[src/rtl/io_channel_port.sv]
// io_channel_port: host-side end of the machine's in/out channels.
// Input FIFO fed by the host and drained by a one-request/one-response read FSM;
// output FIFO fed by the machine and drained by the host through a registered head.
//
// state | meaning
// ------+--------------------------------------------------------------
// IDLE  | waiting for inReq; a request pops the head (if any) into inData
// RESP  | inAck high for this single cycle, then back to IDLE
module io_channel_port #(
    parameter int MemoryElementWidth = 12,
    parameter int NIn                = 3,
    parameter int NOut               = 6
) (
    input  logic                          clock,
    input  logic                          reset,
    input  logic                          clear,
    input  logic                          hostInValid,
    input  logic [MemoryElementWidth-1:0] hostInData,
    output logic                          hostInReady,
    output logic [MemoryElementWidth-1:0] inSize,
    input  logic                          inReq,
    output logic                          inAck,
    output logic                          inHit,
    output logic [MemoryElementWidth-1:0] inData,
    input  logic                          outValid,
    input  logic [MemoryElementWidth-1:0] outData,
    output logic                          outReady,
    output logic [MemoryElementWidth-1:0] outCount,
    output logic                          hostOutValid,
    output logic [MemoryElementWidth-1:0] hostOutData,
    input  logic                          hostOutReady
);

    localparam int W   = MemoryElementWidth;
    localparam int IPW = (NIn  > 1) ? $clog2(NIn)  : 1;
    localparam int OPW = (NOut > 1) ? $clog2(NOut) : 1;

    localparam logic [IPW-1:0] IN_LAST  = IPW'(NIn - 1);
    localparam logic [OPW-1:0] OUT_LAST = OPW'(NOut - 1);
    localparam logic [W-1:0]   IN_FULL  = W'(NIn);
    localparam logic [W-1:0]   OUT_FULL = W'(NOut);

    typedef enum logic {
        ST_IDLE = 1'b0,
        ST_RESP = 1'b1
    } rd_state_t;

    // ------------------------------------------------------------------
    // Input channel
    // ------------------------------------------------------------------
    logic [W-1:0]   in_mem [NIn];
    logic [IPW-1:0] in_wr_ptr;
    logic [IPW-1:0] in_rd_ptr;
    logic [W-1:0]   in_count;
    logic [W-1:0]   in_data_q;
    logic           in_hit_q;
    logic           in_push;
    logic           in_pop;
    logic           req_accept;
    rd_state_t      state;
    rd_state_t      state_next;

    function automatic logic [IPW-1:0] in_inc(input logic [IPW-1:0] p);
        return (p == IN_LAST) ? '0 : p + IPW'(1);
    endfunction

    function automatic logic [OPW-1:0] out_inc(input logic [OPW-1:0] p);
        return (p == OUT_LAST) ? '0 : p + OPW'(1);
    endfunction

    // No pass-through: readiness depends only on the current fill level.
    assign hostInReady = (in_count != IN_FULL);
    assign in_push     = hostInValid && hostInReady && !clear;
    assign inSize      = in_count;
    assign inAck       = (state == ST_RESP);
    assign inHit       = in_hit_q;
    assign inData      = in_data_q;

    // Read FSM next state; clear forces IDLE and suppresses the pop.
    always_comb begin
        state_next = state;
        req_accept = 1'b0;
        in_pop     = 1'b0;
        unique case (state)
            ST_IDLE: begin
                if (inReq) begin
                    state_next = ST_RESP;
                    req_accept = 1'b1;
                    in_pop     = (in_count != '0);
                end
            end
            ST_RESP: begin
                state_next = ST_IDLE;
            end
            default: begin
                state_next = ST_IDLE;
            end
        endcase
        if (clear) begin
            state_next = ST_IDLE;
            req_accept = 1'b0;
            in_pop     = 1'b0;
        end
    end

    // Read FSM state register.
    always_ff @(posedge clock or negedge reset) begin
        if (!reset) begin
            state <= ST_IDLE;
        end else begin
            state <= state_next;
        end
    end

    // Delivered word and hit flag; inData holds across a miss.
    always_ff @(posedge clock or negedge reset) begin
        if (!reset) begin
            in_data_q <= '0;
            in_hit_q  <= 1'b0;
        end else if (req_accept) begin
            in_hit_q <= in_pop;
            if (in_pop) begin
                in_data_q <= in_mem[in_rd_ptr];
            end
        end
    end

    // Input storage is not reset; only pointers and count define validity.
    always_ff @(posedge clock) begin
        if (in_push) begin
            in_mem[in_wr_ptr] <= hostInData;
        end
    end

    // Input pointers and fill count.
    always_ff @(posedge clock or negedge reset) begin
        if (!reset) begin
            in_wr_ptr <= '0;
            in_rd_ptr <= '0;
            in_count  <= '0;
        end else if (clear) begin
            in_wr_ptr <= '0;
            in_rd_ptr <= '0;
            in_count  <= '0;
        end else begin
            if (in_push) begin
                in_wr_ptr <= in_inc(in_wr_ptr);
            end
            if (in_pop) begin
                in_rd_ptr <= in_inc(in_rd_ptr);
            end
            if (in_push && !in_pop) begin
                in_count <= in_count + W'(1);
            end else if (!in_push && in_pop) begin
                in_count <= in_count - W'(1);
            end
        end
    end

    // ------------------------------------------------------------------
    // Output channel
    // ------------------------------------------------------------------
    logic [W-1:0]   out_mem [NOut];
    logic [OPW-1:0] out_wr_ptr;
    logic [OPW-1:0] out_rd_ptr;
    logic [OPW-1:0] out_rd_next;
    logic [W-1:0]   out_count;
    logic [W-1:0]   out_remaining;
    logic [W-1:0]   out_head;
    logic           out_push;
    logic           out_pop;

    assign outReady      = (out_count != OUT_FULL);
    assign hostOutValid  = (out_count != '0);
    assign hostOutData   = out_head;
    assign outCount      = out_count;
    assign out_push      = outValid && outReady && !clear;
    assign out_pop       = hostOutValid && hostOutReady && !clear;
    assign out_rd_next   = out_pop ? out_inc(out_rd_ptr) : out_rd_ptr;
    assign out_remaining = out_count - W'(out_pop);

    // Output storage is not reset.
    always_ff @(posedge clock) begin
        if (out_push) begin
            out_mem[out_wr_ptr] <= outData;
        end
    end

    // Output pointers and fill count.
    always_ff @(posedge clock or negedge reset) begin
        if (!reset) begin
            out_wr_ptr <= '0;
            out_rd_ptr <= '0;
            out_count  <= '0;
        end else if (clear) begin
            out_wr_ptr <= '0;
            out_rd_ptr <= '0;
            out_count  <= '0;
        end else begin
            if (out_push) begin
                out_wr_ptr <= out_inc(out_wr_ptr);
            end
            out_rd_ptr <= out_rd_next;
            if (out_push && !out_pop) begin
                out_count <= out_count + W'(1);
            end else if (!out_push && out_pop) begin
                out_count <= out_count - W'(1);
            end
        end
    end

    // Registered head: when the FIFO would otherwise be empty the incoming word
    // becomes the head directly, else the next stored entry is loaded.
    always_ff @(posedge clock or negedge reset) begin
        if (!reset) begin
            out_head <= '0;
        end else if (!clear) begin
            if (out_remaining == '0) begin
                if (out_push) begin
                    out_head <= outData;
                end
            end else begin
                out_head <= out_mem[out_rd_next];
            end
        end
    end

endmodule

[config.mk]
export PLATFORM = asap7
export DESIGN_NAME = io_channel_port
export DESIGN_NICKNAME = d
export VERILOG_FILES = /design/src/rtl/io_channel_port.sv
export SDC_FILE = /design/constraint.sdc
export NUM_CORES = 1
export LEC_CHECK = 0
export ABC_AREA = 1
export BUFFER_PORTS_ARGS = -buffer_cell BUFx2_ASAP7_75t_R
export CORE_MARGIN = 0.75
export CORE_UTILIZATION = 45
export CORNER = TC
export DETAILED_ROUTE_END_ITERATION = 8
export GPL_TIMING_DRIVEN = 0
export HOLD_SLACK_MARGIN = 10.0
export PLACE_DENSITY = 0.64
export RECOVER_POWER = 50
export SLEW_MARGIN = 20
export SYNTH_ARGS = -nofsm -noshare
export SYNTH_HDL_FRONTEND = slang
export SYNTH_SLANG_ARGS = --single-unit
[constraint.sdc]
# times in ps, capacitances in fF
create_clock -name clock -period 540 [get_ports clock]
set_input_delay 27 -clock clock [delete_from_list [all_inputs] [get_ports clock]]
set_output_delay 27 -clock clock [all_outputs]
set_load 1 [all_outputs]
==> results of run 1 <==
==> cell usage after synthesis (2+ instances only) <==
| library cell | number |
|---|---|
| NOR2x1 | 191 |
| AO21x1 | 152 |
| INVx1 | 129 |
| DFFHQNx1 | 108 |
| NAND2x1 | 92 |
| OAI21x1 | 68 |
| DFFASRHQNx1 | 60 |
| AND2x2 | 42 |
| BUFx2 | 40 |
| XOR2x2 | 29 |
| AOI21x1 | 22 |
| NAND3x1 | 21 |
| OA21x2 | 18 |
| AND3x1 | 16 |
| AO221x1 | 12 |
| BUFx3 | 7 |
| BUFx6f | 7 |
| OAI22x1 | 7 |
| AO22x1 | 5 |
| OR3x1 | 5 |
| AO32x1 | 4 |
| INVx2 | 4 |
| NOR2x2 | 4 |
| NAND2x2 | 3 |
| AND2x4 | 2 |
| AND5x1 | 2 |
| AOI22x1 | 2 |
| BUFx12f | 2 |
| FAx1 | 2 |
| INVx3 | 2 |
| OR2x2 | 2 |
==> state kept, by name, indices dropped and copies added (netlist names), 3 cells and up <==
register / cells
inData: 12
out_rd_ptr: 3
outCount: 12
out_mem: 72
out_wr_ptr: 3
hostOutData: 12
inSize: 12
in_mem: 36
==> cell type report <==
class,count,area (µm²),area share
multi-input cells,705,70.7,0.433
flip-flops and latches,168,54.2,0.332
repair buffers,195,14.2,0.0871
inverters,135,6.02,0.0369
plain buffers,58,5.19,0.0318
well taps,128,3.73,0.0229
clock buffers,19,3.56,0.0218
clock inverters,13,2.95,0.0180
tie cells,60,2.62,0.0161
==> routing by layer <==
metal	global-route usage	vias to the layer above	share of wire
M1	-	3888	-
M5	0.0176	0	0.016
M7	0	-	0
M6	0	0	0
M2	0.228	5266	0.43
M4	0.0189	62	0.056
M3	0.195	355	0.50
==> timing repair <==
item	CTS	global route
hold buffers	111	0
setup buffers	0	0
endpoints found under the hold margin	188	0
==> tightest hold or removal path, delay by kind of cell <==
| kind | cells | cell delay, ps |
|---|---|---|
| AO/OA/AOI/OAI | 1 | 20 |
| buffers and inverters | 4 | 67 |
==> metrics by stage <==
| stage | instance area, µm² | utilization |
|---|---|---|
| floorplan | 139 | - |
| global placement | 149 | 0.495 |
| detailed placement | 149 | 0.496 |
| CTS | 164 | 0.545 |
| global route | 163 | 0.543 |
| finish | 163 | 0.543 |
==> logic make-up (layout without fill, tap and decap cells) <==
kind of cell | Yosys count | after routing
compound gates | 291 | 291
xor+xnor | 30 | 30
fa+ha+maj | 2 | 2
buf+inv | 193 | 420
flops | 168 | 168
other cells | 1 | 60
simple gates | 382 | 382
==> power by group through the flow <==
stage	logic, mW	registers (mW)	clock network [mW]
finish	0.852	0.663	0.319
detailed placement	0.832	0.675	0
global placement	0.825	0.675	0
global route	0.901	0.671	0.334
CTS	0.859	0.664	0.322
floorplan	0.705	0.665	0
==> how the worst max path moves through the flow <==
stage / from / to / slack [ps] / cells after the start
finish: outCount[7] / outCount[8] / 55 / 15
global placement: outCount[0] / hostOutData[5] / 68 / 15
floorplan: inSize[6] / inSize[10] / 105 / 17
CTS: inSize[6] / inSize[10] / 63 / 17
detailed placement: outCount[0] / hostOutData[2] / 66 / 15
global route: outCount[7] / outCount[8] / 35 / 15
==> results.json, run 1 <==
{
  "avgSynthCellArea_um2": 0.128,
  "critical-path-max-stage-delay_ps": 55,
  "port_buffers": 82,
  "io_pins": 84,
  "dp.cells": 1338,
  "cts_inserted_buffers": 17,
  "drc": 0,
  "cp-start-kind": "register",
  "die_area_um2": 357,
  "antennaDiodeCount": 0,
  "switchingPower_uw": 699,
  "pwr-share-clk": 0.174,
  "critPathMaxFanout": 10,
  "min_to": "in_mem[0][7]",
  "dr_wl_m4_um": 153,
  "yosys.area.top_type": "DFFHQNx1",
  "powerDensity_nw_per_um2": 11200,
  "internal_power_mw": 1.13,
  "grt_pass1_wl_um": 4380,
  "grt.total_usage": 0.0948,
  "grt_pass1_vias": 8910,
  "yosysSeqAreaShare": 0.398,
  "cts_root_buf": "BUFx4",
  "wl_m3_um": 1370,
  "max_slew.worst_pin.slew_ps": 123,
  "ys.flop_type": "DFFHQNx1",
  "nets": 1373,
  "clk_pin_slew_worst_paths_ps": 19,
  "post-place-ws_ps": 66.5,
  "outcome": "finished, final reports clean",
  "drt_wl_total_um": 2730,
  "synthXorXnorAreaFrac": 0.0353,
  "dp_hpwl_um": 1980,
  "r2r_cells": 15,
  "finalPower_mw": 1.83,
  "hold_depth": 5,
  "synthArstFlopShare": 0.357,
  "mostFrequentLayoutCell": "BUFx2",
  "grt_overflow": 0,
  "place.gp.congestion": 0.557,
  "viasPerCell": 6.46,
  "core.rowCount": 64,
  "first_pass_iters": 4,
  "netlist_area_um2": 136,
  "synth_area_leaders": "DFFHQNx1 (23%), DFFASRHQNx1 (17%), NOR2x1 (12%)",
  "core_um2": 300,
  "cp-end-kind": "register",
  "m2Wirelength_um": 1170,
  "timing.final.crit_share": 0.898,
  "clock_latency_ps": 87,
  "clk_path_buf_depth": 2,
  "r2r-start": "outCount[7]",
  "min_period_ps": 485,
  "num_vias": 9571,
  "cts.sinks": 168,
  "synth-simple-area-share": 0.261,
  "crit_slowest_cell": "DFFASRHQNx1",
  "fillCellCount": 1651,
  "total_leakage_power_nw": 123,
  "crit_chain": "BUFx2 > NAND2x1 > NOR2x2 > NAND2x1 > OAI21x1 > NOR2x2 > NAND2x1 > BUFx2 > FAx1 > AOI21x1 > NAND2x1 > OAI21x1 > AO21x1 > AND2x2 > OAI21x1",
  "die_x_um": 18.9,
  "worstPathRequired_ps": 605,
  "hp-class": "in2reg",
  "synth_top_area_frac": 0.231,
  "fin_worst_skew_ps": 6.54,
  "seqPwrFrac": 0.361,
  "htree_num_levels": 4,
  "fmax_ghz": 2.06,
  "critPathKind": "reg2reg",
  "post_cts_resized": 0,
  "drv_slew": 0,
  "critPathBufInv": 2,
  "stdcell_count": 1481,
  "drtAntennaViolNets": 0,
  "start_util": 0.454,
  "crit_top_cell": "NAND2x1",
  "hold_ws_ps": 13.7,
  "die_y_um": 18.9,
  "setup_ws_ps": 55.1,
  "p_sw_frac": 0.381,
  "cp.arrival_ps": 549,
  "drv_cap": 0,
  "hold_path_startpoint": "hostInData[7]",
  "grt_max_degree": 22,
  "synth.distinct_cells": 38,
  "setup_tns_ps": 0,
  "r2r-end": "outCount[8]",
  "synth_compound_area_frac": 0.219,
  "combPwrFrac": 0.465,
  "r2r_slack_ps": 55,
  "synth_comb_area_leader": "simple AND/OR/NAND/NOR gates",
  "synth_warnings": 1,
  "synth_fa_ha_area_frac": 0.00299,
  "final_cell_mix": "BUFx2 (239), NOR2x1 (191), AO21x1 (152), INVx1 (129), DFFHQNx1 (108)",
  "tritoncts": "built",
  "wl_per_cell_um": 1.85,
  "peakVddDrop_mv": 2.97,
  "final_hold_viol_count": 0,
  "rsz0062_at_grt": "no",
  "drive_gt1_frac": 0.290,
  "syn_to_final_growth_pct": 19.7,
  "slew_headroom": 0.614,
  "cp_top_family": "simple AND/OR/NAND/NOR gates",
  "setup_viol": 0,
  "synth_cells": 1067,
  "ys_ff_latch": 168,
  "drt_iter0_drc": 139
}
No activity file was read; power rests on OpenSTA's default activity.
==> inputs of run 2 (changes only) <==
RECOVER_POWER = 100   (was 50)
==> run 2 against run 1 <==
  * Register-to-register slack got worse by 17 ps
  * Sequential share of layout area barely moved
  * Final area barely moved
  * Critical path type unchanged
  * Combinational power barely moved
  * Clock skew barely moved
==> results.json, run 2 (same netlist as run 1, synthesis figures left out) <==
{
  "outcome": "finished, final reports clean",
  "cts.sinks": 168,
  "top_regs": "out_mem x72, in_mem x36",
  "setup_viol": 0,
  "critPathMaxFanout": 10,
  "grt_pass1_vias": 8910,
  "num_vias": 9561,
  "drv_slew": 0,
  "clock_latency_ps": 87,
  "antennaDiodeCount": 0,
  "p_sw_frac": 0.381,
  "nets": 1373,
  "fin_util": 0.543,
  "cp-end-kind": "register",
  "wl_per_cell_um": 1.85,
  "clk_path_buf_depth": 2,
  "die_y_um": 18.9,
  "hold_ws_ps": 13.7,
  "hp-class": "in2reg",
  "clk_pin_slew_worst_paths_ps": 19,
  "viasPerCell": 6.46,
  "drc": 0,
  "drt_wl_total_um": 2730,
  "critical-path-max-stage-delay_ps": 70,
  "setup_ws_ps": 37.8,
  "cp.arrival_ps": 569,
  "tritoncts": "built",
  "port_buffers": 82,
  "die_x_um": 18.9,
  "drtAntennaViolNets": 0,
  "fmax_ghz": 1.99,
  "multiInputGateArea_um2": 70.6,
  "die_area_um2": 357,
  "cts_inserted_buffers": 17,
  "crit_chain": "BUFx2 > NAND2x1 > NOR2x2 > NAND2x1 > OAI21x1 > NOR2x1 > NAND2x2 > INVx2 > NOR2x2 > INVx3 > BUFx3 > NOR2x1 > OAI21x1 > NAND3x1 > AOI21x1 > OAI21x1",
  "max_slew.worst_pin.slew_ps": 114,
  "seqPwrFrac": 0.362,
  "internal_power_mw": 1.13,
  "rsz0062_at_grt": "no",
  "setup_tns_ps": 0,
  "core_um2": 300,
  "first_pass_iters": 3,
  "post_cts_resized": 0,
  "final_cell_mix": "BUFx2 (240), NOR2x1 (192), AO21x1 (152), INVx1 (129), DFFHQNx1 (108)",
  "syn_to_final_growth_pct": 19.6,
  "fin_worst_skew_ps": 6.54,
  "stdcell_count": 1481,
  "largest_reg_flops": 72,
  "peakVddDrop_mv": 2.98,
  "regArea_um2": 54.2,
  "htree_num_levels": 4,
  "powerDensity_nw_per_um2": 11200,
  "dp.cells": 1338,
  "finalPower_mw": 1.83,
  "min_period_ps": 502,
  "total_leakage_power_nw": 123,
  "place.gp.congestion": 0.557,
  "drive_gt1_frac": 0.289,
  "combPwrFrac": 0.464,
  "dp_hpwl_um": 1980,
  "grt_pass1_wl_um": 4380,
  "io_pins": 84,
  "critPathKind": "reg2reg",
  "grt_overflow": 0,
  "top_register": "out_mem",
  "start_util": 0.454,
  "grt_max_degree": 22,
  "final_hold_viol_count": 0,
  "finish.instance_area_um2": 163,
  "fillCellCount": 1654,
  "worstPathRequired_ps": 606,
  "post-place-ws_ps": 66.5,
  "mostFrequentLayoutCell": "BUFx2",
  "pwr-share-clk": 0.174,
  "switchingPower_uw": 699,
  "grt.total_usage": 0.0948,
  "cts_root_buf": "BUFx4",
  "place_area_um2": 149,
  "slew_headroom": 0.642,
  "drt_iter0_drc": 143,
  "timing.final.crit_share": 0.930,
  "crit_top_cell": "OAI21x1",
  "core.rowCount": 64,
  "crit_slowest_cell": "NOR2x1",
  "drv_cap": 0,
  "cp-start-kind": "register"
}
-- run 2: cell types whose count changed in the layout (fill, tap and decap cells not counted) --
cell / change
AND2x2: +1
AND2x4: -1
BUFx2: +1
BUFx3: -1
NOR2x1: +1
NOR2x2: -1
-- run 2: cell type report --
class	instances	share of cell area
Tap cell	128	0.0229
Sequential cell	168	0.333
Inverter	135	0.0369
Timing Repair Buffer	195	0.0872
Clock buffer	19	0.0218
Clock inverter	13	0.0181
Tie cell	60	0.0161
Buffer	58	0.0317
Multi-Input combinational cell	705	0.433
-- run 2: worst max-delay path, delay by kind of cell (launching register included) --
family,cells,cell delay (ps)
AOI/OAI and AO/OA,4,98
DFF,1,54
and+or+nand+nor,8,208
buffers and inverters,4,107
-- run 2: path summary, 6_finish.rpt --
check,cells after the start,startpoint,slack (ps),end
setup / recovery,16,outCount[7],38,hostOutData[3]
hold / removal,5,hostInData[7],14,in_mem[0][7]
setup reg to reg,16,outCount[7],38,hostOutData[3]
hold reg to reg,1,inHit,57,inHit
max in group asynchronous,7,reset,442,inSize[5]
min in group asynchronous,6,reset,30,inSize[4]
-- run 2: power groups by stage --
| stage | clock (mW) | combinational (mW) | sequential, mW |
|---|---|---|---|
| after floorplan | 0 | 0.705 | 0.665 |
| after global placement | 0 | 0.825 | 0.675 |
| after detailed placement | 0 | 0.832 | 0.675 |
| after CTS | 0.322 | 0.859 | 0.664 |
| after global routing | 0.334 | 0.901 | 0.671 |
| final | 0.319 | 0.852 | 0.663 |
-- run 2: metal layers --
| layer | wire (µm) | vias to the layer above | share of wire | global-route usage |
|---|---|---|---|---|
| M1 | - | 3888 | - | - |
| M2 | 1170 | 5266 | 0.43 | 0.228 |
| M3 | 1370 | 345 | 0.50 | 0.195 |
| M4 | 153 | 62 | 0.056 | 0.0189 |
| M5 | 44 | 0 | 0.016 | 0.0176 |
| M6 | 0 | 0 | 0 | 0 |
| M7 | 0 | - | 0 | 0 |
-- run 2: what timing repair did --
item | CTS | global route
setup endpoints to repair | 0 | 0
hold buffers | 111 | 0
setup buffers | 0 | 0
endpoints found under the hold margin | 188 | 0
==> inputs of run 3 (changes only) <==
CORE_UTILIZATION = 40   (was 45)
PLACE_DENSITY = 0.58   (was 0.64)
==> run 3 against run 2 <==
  * Register-to-register slack gained 4 ps
  * Clock skew up 2.7 ps
  * Non-clock buffer count is 2 higher
  * First-iteration DRC count is 8.4% higher
  * Worst setup slack improved by 4.3 ps
  * Final cell count is 0.68% higher
  * Die area grew 11%
  * Sequential power is essentially flat
  * Highest routed layer unchanged
==> results.json, run 3 (same netlist as run 1, synthesis figures left out) <==
{
  "fin_worst_skew_ps": 9.22,
  "hold_path_startpoint": "hostInData[11]",
  "grt_max_degree": 61,
  "r2r-end": "hostOutData[0]",
  "port_buffers": 82,
  "largest_reg_flops": 72,
  "die_x_um": 20.0,
  "viasPerCell": 6.45,
  "top_regs": "out_mem x72, in_mem x36",
  "max_slew.worst_pin.slew_ps": 294,
  "fmax_ghz": 2.01,
  "die_y_um": 20.0,
  "total_leakage_power_nw": 123,
  "hp-class": "in2reg",
  "cp.arrival_ps": 564,
  "outcome": "finished, final reports clean",
  "r2r-start": "outCount[7]",
  "top_register": "out_mem",
  "grt_use_m4": 0.0189,
  "cp-end-kind": "register",
  "cts.sinks": 168,
  "min_to": "in_mem[0][11]",
  "drive_gt1_frac": 0.290,
  "nets": 1375,
  "setup_tns_ps": 0,
  "hold_depth": 5,
  "powerDensity_nw_per_um2": 11400,
  "rsz0062_at_grt": "no",
  "drv_slew": 0,
  "io_pins": 84,
  "cp-start-kind": "register",
  "drv_cap": 0,
  "clk_pin_slew_worst_paths_ps": 19,
  "clk_path_buf_depth": 2,
  "drtAntennaViolNets": 0,
  "mostFrequentLayoutCell": "BUFx2",
  "gr-usage-m2": 0.218,
  "place.gp.congestion": 0.544,
  "grt_pass1_vias": 9039,
  "cts_root_buf": "BUFx4",
  "hold_ws_ps": 14.5,
  "worstPathRequired_ps": 606,
  "tritoncts": "built",
  "drt_iter0_drc": 155,
  "stdcell_count": 1491,
  "use_m3": 0.182,
  "timing.final.crit_share": 0.922,
  "grt.total_usage": 0.0903,
  "critPathKind": "reg2reg",
  "dp_hpwl_um": 2040,
  "busiest_layer": "M2",
  "grt_pass1_wl_um": 4610,
  "r2r_slack_ps": 42,
  "clock_latency_ps": 91,
  "core.rowCount": 68,
  "r2r_cells": 16,
  "dp.cells": 1344,
  "start_util": 0.403,
  "min_period_ps": 498,
  "final_hold_viol_count": 0,
  "slew_headroom": 0.0808,
  "setup_viol": 0,
  "peakVddDrop_mv": 3.10,
  "num_vias": 9618,
  "antennaDiodeCount": 0,
  "wl_per_cell_um": 1.96,
  "core_um2": 338,
  "drc": 0,
  "final_cell_mix": "BUFx2 (242), NOR2x1 (192), AO21x1 (152), INVx1 (129), DFFHQNx1 (108)",
  "grt_overflow": 0,
  "htree_num_levels": 4,
  "syn_to_final_growth_pct": 20.1,
  "critPathMaxFanout": 10,
  "first_pass_iters": 4,
  "die_area_um2": 398,
  "drt_wl_total_um": 2930,
  "cts_inserted_buffers": 17
}
[run 3: changes by cell type in the layout (fill, tap and decap cells not counted), sizes merged]
cell,change
CKINVDC,-1
BUF,+3
[run 3: layout make-up]
cell class / instances / area (µm²)
buffer: 58 / 5.16
clock buffer: 20 / 4.13
clock inverter: 12 / 2.71
fill: 1817 / 174
inverter: 135 / 6.02
multi-input combinational: 705 / 70.6
sequential: 168 / 54.2
tap: 136 / 3.97
tie: 60 / 2.62
timing repair buffer: 197 / 14.4
[run 3: worst max-delay path by stage]
stage,slack [ps],startpoint,cells after the start,endpoint
final,42,outCount[7],16,hostOutData[0]
after global placement,56,outCount[0],15,hostOutData[0]
after detailed placement,55,outCount[0],15,hostOutData[1]
after global routing,20,outCount[7],16,hostOutData[2]
after CTS,53,outCount[0],15,hostOutData[0]
after floorplan,105,inSize[6],17,inSize[10]
[run 3: repair_timing]
action	4_1_cts	5_1_grt
setup buffers	0	0
hold endpoints to repair	188	1
hold buffers	114	1
[run 3: routing by layer]
layer / share of wire / wire, µm / vias to the layer above
M1: - / - / 3893
M2: 0.44 / 1280 / 5340
M3: 0.49 / 1450 / 314
M4: 0.047 / 139 / 71
M5: 0.020 / 60 / 0
M6: 0 / 0 / 0
M7: 0 / 0 / -
[run 3: critical path, stage by stage, from the launching register on]
cell and delay [ps]:
DFFASRHQNx1 55, BUFx2 33, NAND2x1 14, NOR2x1 25, NAND2x2 18, OAI21x1 61, NOR2x2 50, NAND2x1 34
INVx2 19, NOR2x2 17, INVx3 19, BUFx3 38, NOR2x1 19, OAI21x1 14, NAND3x1 18, AOI21x1 16
OAI21x1 14
[run 3: report_power, final]
part           total [mW]  leakage [nW]  internal [mW]  switching, mW
sequential          0.664          34.1          0.562          0.102
combinational       0.857          81.3          0.421          0.436
clock               0.345          8.10          0.176          0.168
total                1.87           123           1.16          0.705
[run 3: metrics by stage]
| step | setup slack (ps) | utilization | instance area (µm²) | total power [mW] |
|---|---|---|---|---|
| after floorplan | 105 | - | 139 | 1.37 |
| after global placement | 56.1 | 0.440 | 149 | 1.51 |
| after detailed placement | 54.8 | 0.440 | 149 | 1.51 |
| after CTS | 52.8 | 0.486 | 164 | 1.88 |
| after global routing | 20.4 | 0.484 | 164 | 1.94 |
| final | 42.1 | 0.484 | 164 | 1.87 |
